[config.mk]
export PLATFORM = asap7
export DESIGN_NAME = wb_pipe_stage_flat
export DESIGN_NICKNAME = d
export VERILOG_FILES = /design/src/rtl/wb_pipe_if.sv /design/src/rtl/wb_pipe_stage.sv /design/src/flat_wrapper.sv
export SDC_FILE = /design/constraint.sdc
export NUM_CORES = 1
export LEC_CHECK = 0
export BUFFER_PORTS_ARGS = -buffer_cell BUFx2_ASAP7_75t_R
export CORE_MARGIN = 1.5
export CORE_UTILIZATION = 58
export CORNER = WC
export CTS_BUF_LIST = BUFx4_ASAP7_75t_R BUFx8_ASAP7_75t_R
export DETAILED_ROUTE_END_ITERATION = 10
export PLACE_DENSITY = 0.92
export SLEW_MARGIN = 20
export SYNTH_ARGS = -nofsm -noshare
export SYNTH_HDL_FRONTEND = slang
export SYNTH_SLANG_ARGS = --single-unit
[constraint.sdc]
# times in ps, capacitances in fF
create_clock -name clk -period 470 [get_ports clk]
set_input_delay 47 -clock clk [delete_from_list [all_inputs] [get_ports clk]]
set_output_delay 47 -clock clk [all_outputs]
set_load 2 [all_outputs]
[src/rtl/wb_pipe_if.sv]
// wb_pipe_if: write-back bundle bus (valid/ready, stall, flush, occupancy); master drives upstream/control side, slave is the stage
interface wb_pipe_if #(
  parameter int CTRL_W = 2,
  parameter int DATA_W = 64,
  parameter int ADDR_W = 5
);
  logic en_reg;
  logic flush;
  logic in_valid;
  logic in_ready;
  logic [CTRL_W-1:0] in_ctrl;
  logic [DATA_W-1:0] in_data;
  logic [ADDR_W-1:0] in_wn;
  logic out_valid;
  logic out_ready;
  logic [CTRL_W-1:0] out_ctrl;
  logic [DATA_W-1:0] out_data;
  logic [ADDR_W-1:0] out_wn;
  logic [1:0] occ;
  modport master (
    output en_reg, flush, in_valid, in_ctrl, in_data, in_wn, out_ready,
    input in_ready, out_valid, out_ctrl, out_data, out_wn, occ
  );
  modport slave (
    input en_reg, flush, in_valid, in_ctrl, in_data, in_wn, out_ready,
    output in_ready, out_valid, out_ctrl, out_data, out_wn, occ
  );
endinterface

[src/rtl/wb_pipe_stage.sv]
// wb_pipe_stage: elastic 2-entry skid-buffered write-back stage; ports clk, rst, bus (wb_pipe_if.slave), stall_cnt only with WB_PIPE_STAGE_PERF_EN
module wb_pipe_stage #(
  parameter int CTRL_W = 2,
  parameter int DATA_W = 64,
  parameter int ADDR_W = 5
) (
  input logic clk,
  input logic rst,
`ifdef WB_PIPE_STAGE_PERF_EN
  output logic [31:0] stall_cnt,
`endif
  wb_pipe_if.slave bus
);
  localparam int W = CTRL_W + DATA_W + ADDR_W;
  typedef enum logic [1:0] {EMPTY = 2'd0, ONE = 2'd1, FULL = 2'd2} state_t;
  state_t state_q, state_d;
  logic [W-1:0] head_q, head_d, skid_q, skid_d, in_bundle;
  logic push, pop;
  assign in_bundle = {bus.in_ctrl, bus.in_data, bus.in_wn};
  assign bus.in_ready = ~rst & bus.en_reg & ~bus.flush & (state_q != FULL);
  assign bus.out_valid = ~rst & bus.en_reg & (state_q != EMPTY);
  assign push = bus.in_valid & bus.in_ready;
  assign pop = bus.out_valid & bus.out_ready;
  assign bus.out_ctrl = state_q == EMPTY ? '0 : head_q[W-1 -: CTRL_W];
  assign bus.out_data = head_q[ADDR_W +: DATA_W];
  assign bus.out_wn = head_q[ADDR_W-1:0];
  assign bus.occ = state_q;
  always_comb begin
    state_d = state_q;
    head_d = head_q;
    skid_d = skid_q;
    if (bus.flush) state_d = EMPTY;
    else
      case (state_q)
        EMPTY: begin
          state_d = push ? ONE : EMPTY;
          head_d = push ? in_bundle : head_q;
        end
        ONE: begin
          state_d = push & ~pop ? FULL : pop & ~push ? EMPTY : ONE;
          head_d = push & pop ? in_bundle : head_q;
          skid_d = push & ~pop ? in_bundle : skid_q;
        end
        FULL: begin
          state_d = pop ? ONE : FULL;
          head_d = pop ? skid_q : head_q;
        end
        default: state_d = EMPTY;
      endcase
  end
  always_ff @(posedge clk) begin
    if (rst) begin
      state_q <= EMPTY;
      head_q <= '0;
      skid_q <= '0;
    end else begin
      state_q <= state_d;
      head_q <= head_d;
      skid_q <= skid_d;
    end
  end
`ifdef WB_PIPE_STAGE_PERF_EN
  logic [31:0] stall_cnt_q, stall_cnt_d;
  assign stall_cnt_d = bus.out_valid & ~bus.out_ready & ~&stall_cnt_q ? stall_cnt_q + 32'd1 : stall_cnt_q;
  assign stall_cnt = stall_cnt_q;
  always_ff @(posedge clk) stall_cnt_q <= rst ? '0 : stall_cnt_d;
`endif
endmodule

[src/flat_wrapper.sv]
// flat-port wrapper written by rule: the top's interface ports become plain ports
module wb_pipe_stage_flat 
#(
  parameter int CTRL_W = 2,
  parameter int DATA_W = 64,
  parameter int ADDR_W = 5
)
  (clk, rst, bus_en_reg, bus_flush, bus_in_valid, bus_in_ctrl, bus_in_data, bus_in_wn, bus_out_ready, bus_in_ready, bus_out_valid, bus_out_ctrl, bus_out_data, bus_out_wn, bus_occ);
  wb_pipe_if #(.CTRL_W(CTRL_W), .DATA_W(DATA_W), .ADDR_W(ADDR_W)) bus_i ();
  input logic clk;
  input logic rst;
  input wire logic [$bits(bus_i.en_reg)-1:0] bus_en_reg;
  input wire logic [$bits(bus_i.flush)-1:0] bus_flush;
  input wire logic [$bits(bus_i.in_valid)-1:0] bus_in_valid;
  input wire logic [$bits(bus_i.in_ctrl)-1:0] bus_in_ctrl;
  input wire logic [$bits(bus_i.in_data)-1:0] bus_in_data;
  input wire logic [$bits(bus_i.in_wn)-1:0] bus_in_wn;
  input wire logic [$bits(bus_i.out_ready)-1:0] bus_out_ready;
  output wire logic [$bits(bus_i.in_ready)-1:0] bus_in_ready;
  output wire logic [$bits(bus_i.out_valid)-1:0] bus_out_valid;
  output wire logic [$bits(bus_i.out_ctrl)-1:0] bus_out_ctrl;
  output wire logic [$bits(bus_i.out_data)-1:0] bus_out_data;
  output wire logic [$bits(bus_i.out_wn)-1:0] bus_out_wn;
  output wire logic [$bits(bus_i.occ)-1:0] bus_occ;
  assign bus_i.en_reg = bus_en_reg;
  assign bus_i.flush = bus_flush;
  assign bus_i.in_valid = bus_in_valid;
  assign bus_i.in_ctrl = bus_in_ctrl;
  assign bus_i.in_data = bus_in_data;
  assign bus_i.in_wn = bus_in_wn;
  assign bus_i.out_ready = bus_out_ready;
  assign bus_in_ready = bus_i.in_ready;
  assign bus_out_valid = bus_i.out_valid;
  assign bus_out_ctrl = bus_i.out_ctrl;
  assign bus_out_data = bus_i.out_data;
  assign bus_out_wn = bus_i.out_wn;
  assign bus_occ = bus_i.occ;
  wb_pipe_stage #(.CTRL_W(CTRL_W), .DATA_W(DATA_W), .ADDR_W(ADDR_W)) u_core (.clk(clk), .rst(rst), .bus(bus_i));
endmodule
; ---- Yosys cells after proc, flatten, opt, wreduce, memory -nomap -nowiden
; Cells that the tools add are included.
[classes]
n_eq_ne = 6
addsub = 0
n_reduce_logical = 6
mul = 0
shifts = 0
div_mod_pow = 0
muxes = 10
magnitude_cmp = 0
bitwise_logic = 13
[ops]
columns = cell, count
row1 = 71-bit two-way mux, 3
row2 = 71-bit one-hot mux with 3 select lines, 1
row3 = 1-bit AND, 9
row4 = 2-bit two-way mux, 3
row5 = "2-bit by 1-bit inequality test with 1-bit output, second input constant", 3
row6 = 2-bit one-hot mux with 3 select lines, 1
row7 = 5-bit AND reduction, 1
row8 = 1-bit inverter, 4
row9 = 3-bit AND reduction, 1
row10 = 3-bit nonzero test, 1
row11 = "2-bit by 1-bit == test with 1-bit output, second input constant", 1
row12 = "2-bit == test, second input constant", 1
row13 = 2-bit logical NOT, 1
row14 = 1-bit two-way mux, 2
row15 = "2-bit inequality test, second input constant", 1
row16 = 2-bit nonzero test, 1
row17 = 2-bit OR reduction, 1
[word_totals]
mem_bits_ro = 0
input_bits = 77
word_cells = 38
n_memories = 0
ff_bits = 144
latch_bits = 0
out_inout_bits = 75
mem_bits_rw = 0

; ---- Logic depth before layout (Yosys ltp)
; Gate-level depths: netlist of the first run.
[logic_depth]
ltp_word = 10
depth_mapped = 9
mapped_depth_nobuf = 5

; ---- Least setup slack after synthesis of the first run
; OpenSTA, ideal clock, no wires.
[synth_path]
path_type = register to register
from = register u_core.state_q[1], in the netlist u_core.bus.occ[1]
to = register u_core.head_q[27]
slack_ps = 64.6
arrival_ps = 375.6
stages_incl_launch_ff = 10
path_buffers = 4
required_time_ps = 440.2
period_less_slack_ps = 405.4
setup_ps = 29.8
path_cell_list = DFFHQNx1 -> BUFx6f -> INVx5 -> AND2x2 -> BUFx4f -> AO32x1 -> BUFx6f -> BUFx4f -> OA211x2 -> AOI211x1
[synth_via]
elab_chain_len = 6
elab_cells_between_ends = 16
cone_classes = 6 x eq/ne / 1 x mux / 5 x bitwise / 4 x reduce/logical
[synth_rtl]
columns = element, line
row1 = "start, declared", wb_pipe_stage.sv:16  ; state_t state_q, state_d;
row2 = "start signal, assigned", wb_pipe_stage.sv:57  ; state_q <= state_d;
row3 = 2-bit inequality test or 2-bit nonzero test (tied branches), "wb_pipe_stage.sv:20, wb_pipe_stage.sv:21"
row4 = "1-bit AND, on equally long branches", "wb_pipe_stage.sv:20, wb_pipe_stage.sv:21"
row5 = "1-bit AND, on equally long branches", "wb_pipe_stage.sv:22, wb_pipe_stage.sv:23"
row6 = 1-bit AND, wb_pipe_stage.sv:41  ; head_d = push & pop ? in_bundle : head_q;
row7 = 2-bit by 1-bit inequality test with 1-bit output (no source line), -
row8 = 5-bit AND reduction (no source line), -
row9 = "end signal, assigned", wb_pipe_stage.sv:54  ; head_q <= '0;
row10 = "end signal, assigned", wb_pipe_stage.sv:58  ; head_q <= head_d;
row11 = "end, declared", wb_pipe_stage.sv:17  ; logic [W-1:0] head_q, head_d, skid_q, skid_d, in_bundle;
; Parallel ways exist; a longest one is shown, timed or not.
; A chain may end at the register's enable or synchronous reset.

; ---- Worst setup path in the final report of the first run
[layout_path]
from = register u_core.state_q[0], in the netlist u_core.bus.occ[0]
to = output port bus_out_valid
[layout_via]
elab_chain_len = 2
[layout_rtl]
columns = element, line
row1 = 2-bit nonzero test, wb_pipe_stage.sv:21  ; assign bus.out_valid = ~rst & bus.en_reg & (state_q != EMPTY);
row2 = 1-bit AND, wb_pipe_stage.sv:21
row3 = "end, declared", flat_wrapper.sv:20  ; output wire logic [$bits(bus_i.out_valid)-1:0] bus_out_valid;
; No other way between the ends.

==> results_dict.tcl, run 1 <==
set metrics [dict create \
    synth.area.top_cells "DFFHQNx1, OA211x2, NAND2x1" \
    firstDrtPassIters 4 \
    syn_area_um2 107 \
    synth_cells 878 \
    place_congestion 0.556 \
    clockRootBuffer "BUFx4" \
    drt-vias-per-instance 6.84 \
    cp_max_fo 6 \
    worst_pin_slew_ps 236 \
    drive_above_1_share 0.450 \
    grt_pass1_vias 6568 \
    fin_skew_ps 6.93 \
    fmax_mhz 2240 \
    grt_max_degree 74 \
    cts_tree "done" \
    powerDensity_nw_per_um2 4980 \
    period_minus_slack_ps 447 \
    timing.critical_path.max_delay_family "buffers and inverters" \
    yosys.area_share.xor_xnor 0 \
    portBuffers 151 \
    ys_seq_area_frac 0.392 \
    final.setup.tns_ps 0 \
    htree_num_levels 4 \
    initial_core_util 0.597 \
    clock-sinks 144 \
    hold_viol 0 \
    maxCapViolations 0 \
    num_vias 7140 \
    die_w_um 16.6 \
    drc 0 \
    worstSetupPathType "flop to output pin" \
    power.leakage_nw 1610 \
    status "complete, no violations" \
    finalSetupViolations 0 \
    grt_pass1_wl_um 3170 \
    synthDistinctLibCells 24 \
    rows 49 \
    clockBufferDepth 2 \
    cp-start-kind "flop" \
    io_pins 152 \
    vdd_drop_max_mv 2.47 \
    crit_top_cell "BUFx2" \
    fin_util 0.641 \
    dp_hpwl_um 1280 \
    nets 1011 \
    cts_buffers 17 \
    coreArea_um2 179 \
    syn_nets 955 \
    relSlewSlack 0.264 \
    die_area_um2 275 \
    synth-compound-area-share 0.226 \
    drv_slew 0 \
    synth-seq-cells 144 \
    synth_ff_type "DFFHQNx1" \
    yosys.area_share.simple 0.186 \
    die_height_um 16.6 \
    synth_comb_area_leader "compound AO/OA/AOI/OAI gates" \
    area_growth_syn_to_layout_pct 7.42 \
    ant_nets 0 \
    async_flop_share 0 \
    hold_path.class "input port to flop" \
    crit_slowest_cell "DFFHQNx1" \
    synth_most_common_cell "DFFHQNx1" \
    finalCritPeriodShare 0.951 \
    clk_pin_slew_ps 25 \
    cp.required_ps 423 \
    synth_top_area_frac 0.392 \
    drt-initial-drc-count 191 \
    cp_slowest_stage_delay_ps 108 \
    wl_per_cell_um 1.92 \
    diodes 0 \
    grt_setup_unrepaired "false" \
    yosys_warnings 1 \
    crit_arrival_ps 400 \
    synth_top_area_cell "DFFHQNx1" \
    routed_wl_um 2000 \
    ys_top_cells_by_count "DFFHQNx1, OA211x2, NAND2x1" \
    clk_latency_ps 112 \
    overflow 0 \
    syn_avg_cell_area_um2 0.122 \
    grt_usage 0.0865 \
    cp_cell_sequence "BUFx2 > INVx1 > OA211x2 > BUFx2" \
    synthAdderAreaFrac 0 \
    cp_num_buf_inv 3 \
    worstSetupEndpointType "output pin" \
]
[per-stage QoR]
step	power (W)	area, um^2	worst slack, ps	instances	hold WS (ps)
after global routing	0.000587	115	2.64	1044	2.08
final	0.000573	115	23.0	1044	11.2
after CTS	0.000576	115	19.9	1044	6.69
after global placement	0.000350	105	27.6	937	86.0
after detailed placement	0.000350	105	21.3	937	87.9
after floorplan	0.000338	107	64.6	878	57.6
[kinds of logic after synthesis]
kind of cell           Yosys count
AND/OR/NAND/NOR                227
AO/OA/AOI/OAI                  224
flip-flops                     144
buffers and inverters          283
[cell type report]
| type | count | area (um^2) |
|---|---|---|
| timing repair buffer | 243 | 18.3 |
| multi-input combinational | 451 | 44.1 |
| clock buffer | 21 | 3.53 |
| fill | 853 | 64.3 |
| tap | 98 | 2.86 |
| clock inverter | 10 | 0.744 |
| inverter | 77 | 3.47 |
| sequential | 144 | 42.0 |
[cell usage in the layout, fill, tap and decap left out, types with 2 or more instances in the layout]
cell | synthesis | routed
OR3x1 | 3 | 3
BUFx2 | 111 | 229
BUFx8 | 0 | 19
INVx2 | 1 | 2
BUFx6f | 9 | 6
NAND2x1 | 142 | 142
AOI21x1 | 3 | 3
DFFHQNx1 | 144 | 144
AND4x1 | 2 | 2
OA211x2 | 143 | 143
NOR2x1 | 72 | 72
INVx1 | 75 | 74
AO21x1 | 72 | 72
BUFx3 | 75 | 6
AND2x2 | 3 | 3
BUFx4 | 0 | 3
INVx5 | 1 | 2
AND3x1 | 4 | 4
INVx3 | 0 | 9
[routing by layer]
metal  part of all wire  GRT usage  wire (um)  vias up
M1                    -          -          -     2860
M2                 0.37      0.193        751     3707
M6                    0          0          0        0
M5                0.047     0.0324         95        4
M4                 0.11     0.0342        229      100
M3                 0.46      0.164        928      469
M7                    0          0          0        -
[tightest hold or removal path, delay by kind of cell]
family | cells | cell delay (ps)
buf+inv | 2 | 51
compound gates | 1 | 46
[power by group]
part / switching [W] / internal [W] / total [W]
combinational: 0.0000241 / 0.0000260 / 0.0000513
sequential: 0.00000389 / 0.000294 / 0.000298
clock: 0.000104 / 0.000119 / 0.000224
total: 0.000132 / 0.000439 / 0.000573
[flip-flops by register name (all words and copies together) (netlist names)]
register        count
u_core.skid_q      71
u_core.head_q      71
u_core.bus.occ      2
[repair_timing]
item / 4_1_cts / 5_1_grt
resized for setup: 0 / 0
hold endpoints to repair: 73 / 0
hold buffers: 76 / 0
setup buffers: 0 / 0
[final timing paths]
kind                      from                 to  slack [ps]  cells after the start
min reg2reg  u_core.head_q[27]  u_core.head_q[27]          88                      1
max reg2reg  u_core.bus.occ[1]  u_core.head_q[37]          34                      6
max          u_core.bus.occ[0]      bus_out_valid          23                      4
min            bus_in_data[63]  u_core.skid_q[68]          11                      3
Note: power is estimated with default switching activity, not from simulation.
==> run 2, diff against run 1 <==
- CORE_UTILIZATION: 58 -> 45
- PLACE_DENSITY: 0.92 -> 0.76
==> results_dict.tcl, run 2 (synthesis gave the netlist of run 1 again) <==
set metrics [dict create \
    drc 0 \
    cts_resized 0 \
    worst_pin_slew_ps 244 \
    worstHoldEndpoint "u_core.skid_q[55]" \
    grt_usage 0.0708 \
    mostFrequentLayoutCell "BUFx2" \
    reg2reg_slack_ps 21 \
    worstSetupEndpointType "flop" \
    grt_setup_unrepaired "false" \
    portBuffers 151 \
    nets 1010 \
    hp-start "bus_in_data[50]" \
    wl_m2_um 843 \
    crit_arrival_ps 555 \
    relSlewSlack 0.239 \
    wl_m4_um 195 \
    worstSetupPathType "flop to flop" \
    wl_per_cell_um 1.92 \
    period_minus_slack_ps 449 \
    initial_core_util 0.460 \
    r2r_start "u_core.bus.occ[1]" \
    finalCritPeriodShare 0.955 \
    place_congestion 0.519 \
    die_w_um 18.4 \
    clockBufferDepth 2 \
    clockRootBuffer "BUFx4" \
    status "complete, no violations" \
    final.setup.tns_ps 0 \
    hold_viol 0 \
    grt_pass1_wl_um 3170 \
    die_area_um2 339 \
    cts_tree "done" \
    hold_path.class "input port to flop" \
    cp_max_fo 75 \
    clk_pin_slew_ps 26 \
    io_pins 152 \
    top_layer "M5" \
    htree_num_levels 4 \
    cp.required_ps 576 \
    clk_latency_ps 115 \
    hold_depth 3 \
    drive_above_1_share 0.450 \
    dp_hpwl_um 1320 \
    fmax_mhz 2230 \
    worstRegToRegCells 6 \
    layout_common_cells "BUFx2, DFFHQNx1, OA211x2" \
    vdd_drop_max_mv 1.92 \
    grt_max_degree 76 \
    clock-sinks 144 \
    ant_nets 0 \
    r2r_end "u_core.head_q[1]" \
    cp-start-kind "flop" \
    coreArea_um2 233 \
    diodes 0 \
    drt-vias-per-instance 6.68 \
    num_vias 7064 \
    power.leakage_nw 1610 \
    grt_pass1_vias 6579 \
    drt-initial-drc-count 223 \
    die_height_um 18.4 \
    fin_skew_ps 7.42 \
    finalSetupViolations 0 \
    firstDrtPassIters 2 \
    maxCapViolations 0 \
    area_growth_syn_to_layout_pct 7.72 \
    routed_wl_um 2030 \
    rows 56 \
    drv_slew 0 \
    cts_buffers 17 \
    finalPower_w 0.000580 \
    powerDensity_nw_per_um2 5030 \
    overflow 0 \
    m3WireLength_um 881 \
]
==> run 2: cell types whose count changed in the layout (fill, tap and decap cells not counted), moves of 2 or more <==
| cell | previous run | this run |
|---|---|---|
| BUFx6f | 6 | 3 |
| BUFx5 | 1 | 3 |
| INVx4 | 0 | 3 |
| INVx3 | 9 | 4 |
==> run 2: through the flow <==
| stage | worst slack [ps] | cell area [um^2] | util | std cells | hold slack, ps |
|---|---|---|---|---|---|
| after floorplan | 64.6 | 107 | - | 878 | 57.6 |
| after global placement | 44.5 | 105 | 0.453 | 950 | 85.7 |
| after detailed placement | 39.5 | 105 | 0.453 | 950 | 88.0 |
| after CTS | 32.9 | 115 | 0.495 | 1056 | 4.34 |
| after global routing | 11.6 | 115 | 0.496 | 1057 | 0.234 |
| final | 21.0 | 115 | 0.496 | 1057 | 8.75 |
==> run 2: layout make-up <==
| class | instances | area [um^2] |
|---|---|---|
| fillers | 1163 | 117 |
| multi-input cells | 451 | 44.1 |
| flip-flops and latches | 144 | 42.0 |
| repair buffers | 242 | 18.1 |
| clock buffers | 22 | 3.70 |
| inverters | 77 | 3.47 |
| well taps | 112 | 3.27 |
| clock inverters | 9 | 0.700 |
==> run 2: worst max path at each step <==
stage,from,end,slack [ps],cells after the start
final,u_core.bus.occ[1],u_core.head_q[1],21,6
after detailed placement,bus_en_reg,u_core.skid_q[5],39,7
after floorplan,u_core.bus.occ[1],u_core.head_q[27],65,9
after CTS,u_core.bus.occ[0],bus_out_valid,33,4
after global placement,bus_en_reg,u_core.skid_q[0],44,7
after global routing,u_core.bus.occ[1],u_core.head_q[64],12,6
==> run 2: power breakdown <==
group	internal, W	switching [W]
logic	0.0000262	0.0000240
clock network	0.000125	0.000106
registers	0.000294	0.00000377
==> run 2: worst max-delay path, stage by stage, from the launching register on <==
cell	delay [ps]
DFFHQNx1	106
INVx5	28
AND2x2	48
BUFx6f	71
NAND2x1	27
OA211x2	66
AO21x1	37
==> run 2: per-layer routing <==
layer | GRT usage | up-vias
M7 | 0 | -
M3 | 0.128 | 380
M4 | 0.0268 | 94
M6 | 0 | 0
M2 | 0.164 | 3732
M1 | - | 2858
M5 | 0.0303 | 0
==> run 2: timing repair <==
action	CTS	global route
setup buffers	0	0
endpoints found under the hold margin	72	1
hold buffers	75	1
==> run 3, diff against run 2 <==
- clock period: 470 -> 497 ps (I/O delays scaled with it)
==> results_dict.tcl, run 3 (synthesis gave the netlist of run 1 again) <==
set metrics [dict create \
    worstSetupEndpointType "flop" \
    cts_tree "done" \
    cp-startpoint "u_core.bus.occ[1]" \
    worstSetupPathType "flop to flop" \
    die_height_um 18.4 \
    drt-vias-per-instance 6.64 \
    period_minus_slack_ps 466 \
    hold_viol 0 \
    clockRootBuffer "BUFx4" \
    hold_depth 3 \
    nets 1010 \
    worst_pin_slew_ps 252 \
    worstRegToRegCells 6 \
    diodes 0 \
    area_growth_syn_to_layout_pct 7.87 \
    relSlewSlack 0.214 \
    ant_nets 0 \
    grt_usage 0.0702 \
    rows 56 \
    clockBufferDepth 2 \
    cp-start-kind "flop" \
    powerDensity_nw_per_um2 4790 \
    mostFrequentLayoutCell "BUFx2" \
    clock-sinks 144 \
    wl_per_cell_um 1.90 \
    grt_pass1_wl_um 3170 \
    grt_max_degree 77 \
    place_area_um2 105 \
    r2r_end "u_core.head_q[38]" \
    routed_wl_um 2010 \
    overflow 0 \
    grt_setup_unrepaired "false" \
    postCtsSetupRepairBufs 0 \
    htree_num_levels 4 \
    drt-initial-drc-count 176 \
    fin_skew_ps 7.27 \
    fin_util 0.496 \
    drive_above_1_share 0.450 \
    power.leakage_nw 1610 \
    drv_slew 0 \
    r2r_start "u_core.bus.occ[1]" \
    layout_common_cells "BUFx2, DFFHQNx1, OA211x2" \
    clk_pin_slew_ps 28 \
    finalCritPeriodShare 0.937 \
    maxCapViolations 0 \
    drc 0 \
    die_w_um 18.4 \
    vdd_drop_max_mv 1.70 \
    reg2reg_slack_ps 31 \
    coreArea_um2 233 \
    portBuffers 151 \
    initial_core_util 0.460 \
    crit_arrival_ps 572 \
    dp_hpwl_um 1320 \
    place_congestion 0.525 \
    grt_pass1_vias 6443 \
    final_area_um2 116 \
    firstDrtPassIters 3 \
    cp_max_fo 19 \
    clk_latency_ps 115 \
    num_vias 7026 \
    finalSetupViolations 0 \
    io_pins 152 \
    die_area_um2 339 \
    final.setup.tns_ps 0 \
    crit_path_end "u_core.head_q[38]" \
    cp.required_ps 603 \
    fmax_mhz 2150 \
    status "complete, no violations" \
    cts_buffers 17 \
    hold_path.class "input port to flop" \
]
run 3: cell count changes in the layout (fill, tap and decap cells not counted):
cell,before,now
INVx5,2,3
BUFx3,5,1
INVx2,3,2
BUFx5,3,2
BUFx6f,3,5
INVx6,0,2
INVx3,4,3
INVx4,3,4
BUFx8,20,19
BUFx2,230,233
run 3: layer usage:
| layer | global-route usage | wire (um) |
|---|---|---|
| M2 | 0.173 | 855 |
| M3 | 0.119 | 834 |
| M4 | 0.0274 | 204 |
| M5 | 0.0289 | 112 |
| M6 | 0 | 0 |
| M7 | 0 | 0 |
run 3: what timing repair did:
item	in CTS	in global routing
gates resized for setup	0	0
hold endpoints to repair	72	1
hold buffers	75	1
run 3: through the flow:
| step | power (W) | hold WS, ps | cells | worst slack [ps] |
|---|---|---|---|---|
| after floorplan | 0.000320 | 60.3 | 878 | 91.6 |
| after global placement | 0.000332 | 85.2 | 950 | 45.4 |
| after detailed placement | 0.000332 | 87.5 | 950 | 38.4 |
| after CTS | 0.000558 | 6.11 | 1057 | 33.3 |
| after global routing | 0.000567 | 1.00 | 1058 | 16.3 |
| final | 0.000553 | 9.75 | 1058 | 31.4 |
run 3: area by class of cell:
cell class	count	area, um^2
fillers	1168	117
multi-input cells	451	44.1
flip-flops and latches	144	42.0
repair buffers	242	18.1
clock buffers	21	3.53
inverters	77	3.47
well taps	112	3.27
clock inverters	11	0.991
run 3: worst min-delay path by stage:
stage,start,endpoint,slack [ps]
final,bus_in_data[47],u_core.skid_q[52],10
after global routing,bus_in_data[58],u_core.skid_q[63],1
after CTS,bus_in_data[60],u_core.skid_q[65],6
after detailed placement,u_core.head_q[27],u_core.head_q[27],87
after global placement,u_core.head_q[27],u_core.head_q[27],85
after floorplan,bus_in_data[22],u_core.skid_q[27],60
run 3: critical path: stages (launching register included):
cell	delay (ps)
DFFHQNx1	123
INVx5	29
AND2x2	46
AO32x2	94
BUFx3	62
OA211x2	62
AO21x1	35
run 3: report_power, final:
group | internal [W] | leakage (nW) | switching, W | total [W]
Clock | 0.000116 | 82.3 | 0.000107 | 0.000223
Sequential | 0.000278 | 367 | 0.00000360 | 0.000282
Combinational | 0.0000248 | 1160 | 0.0000227 | 0.0000487
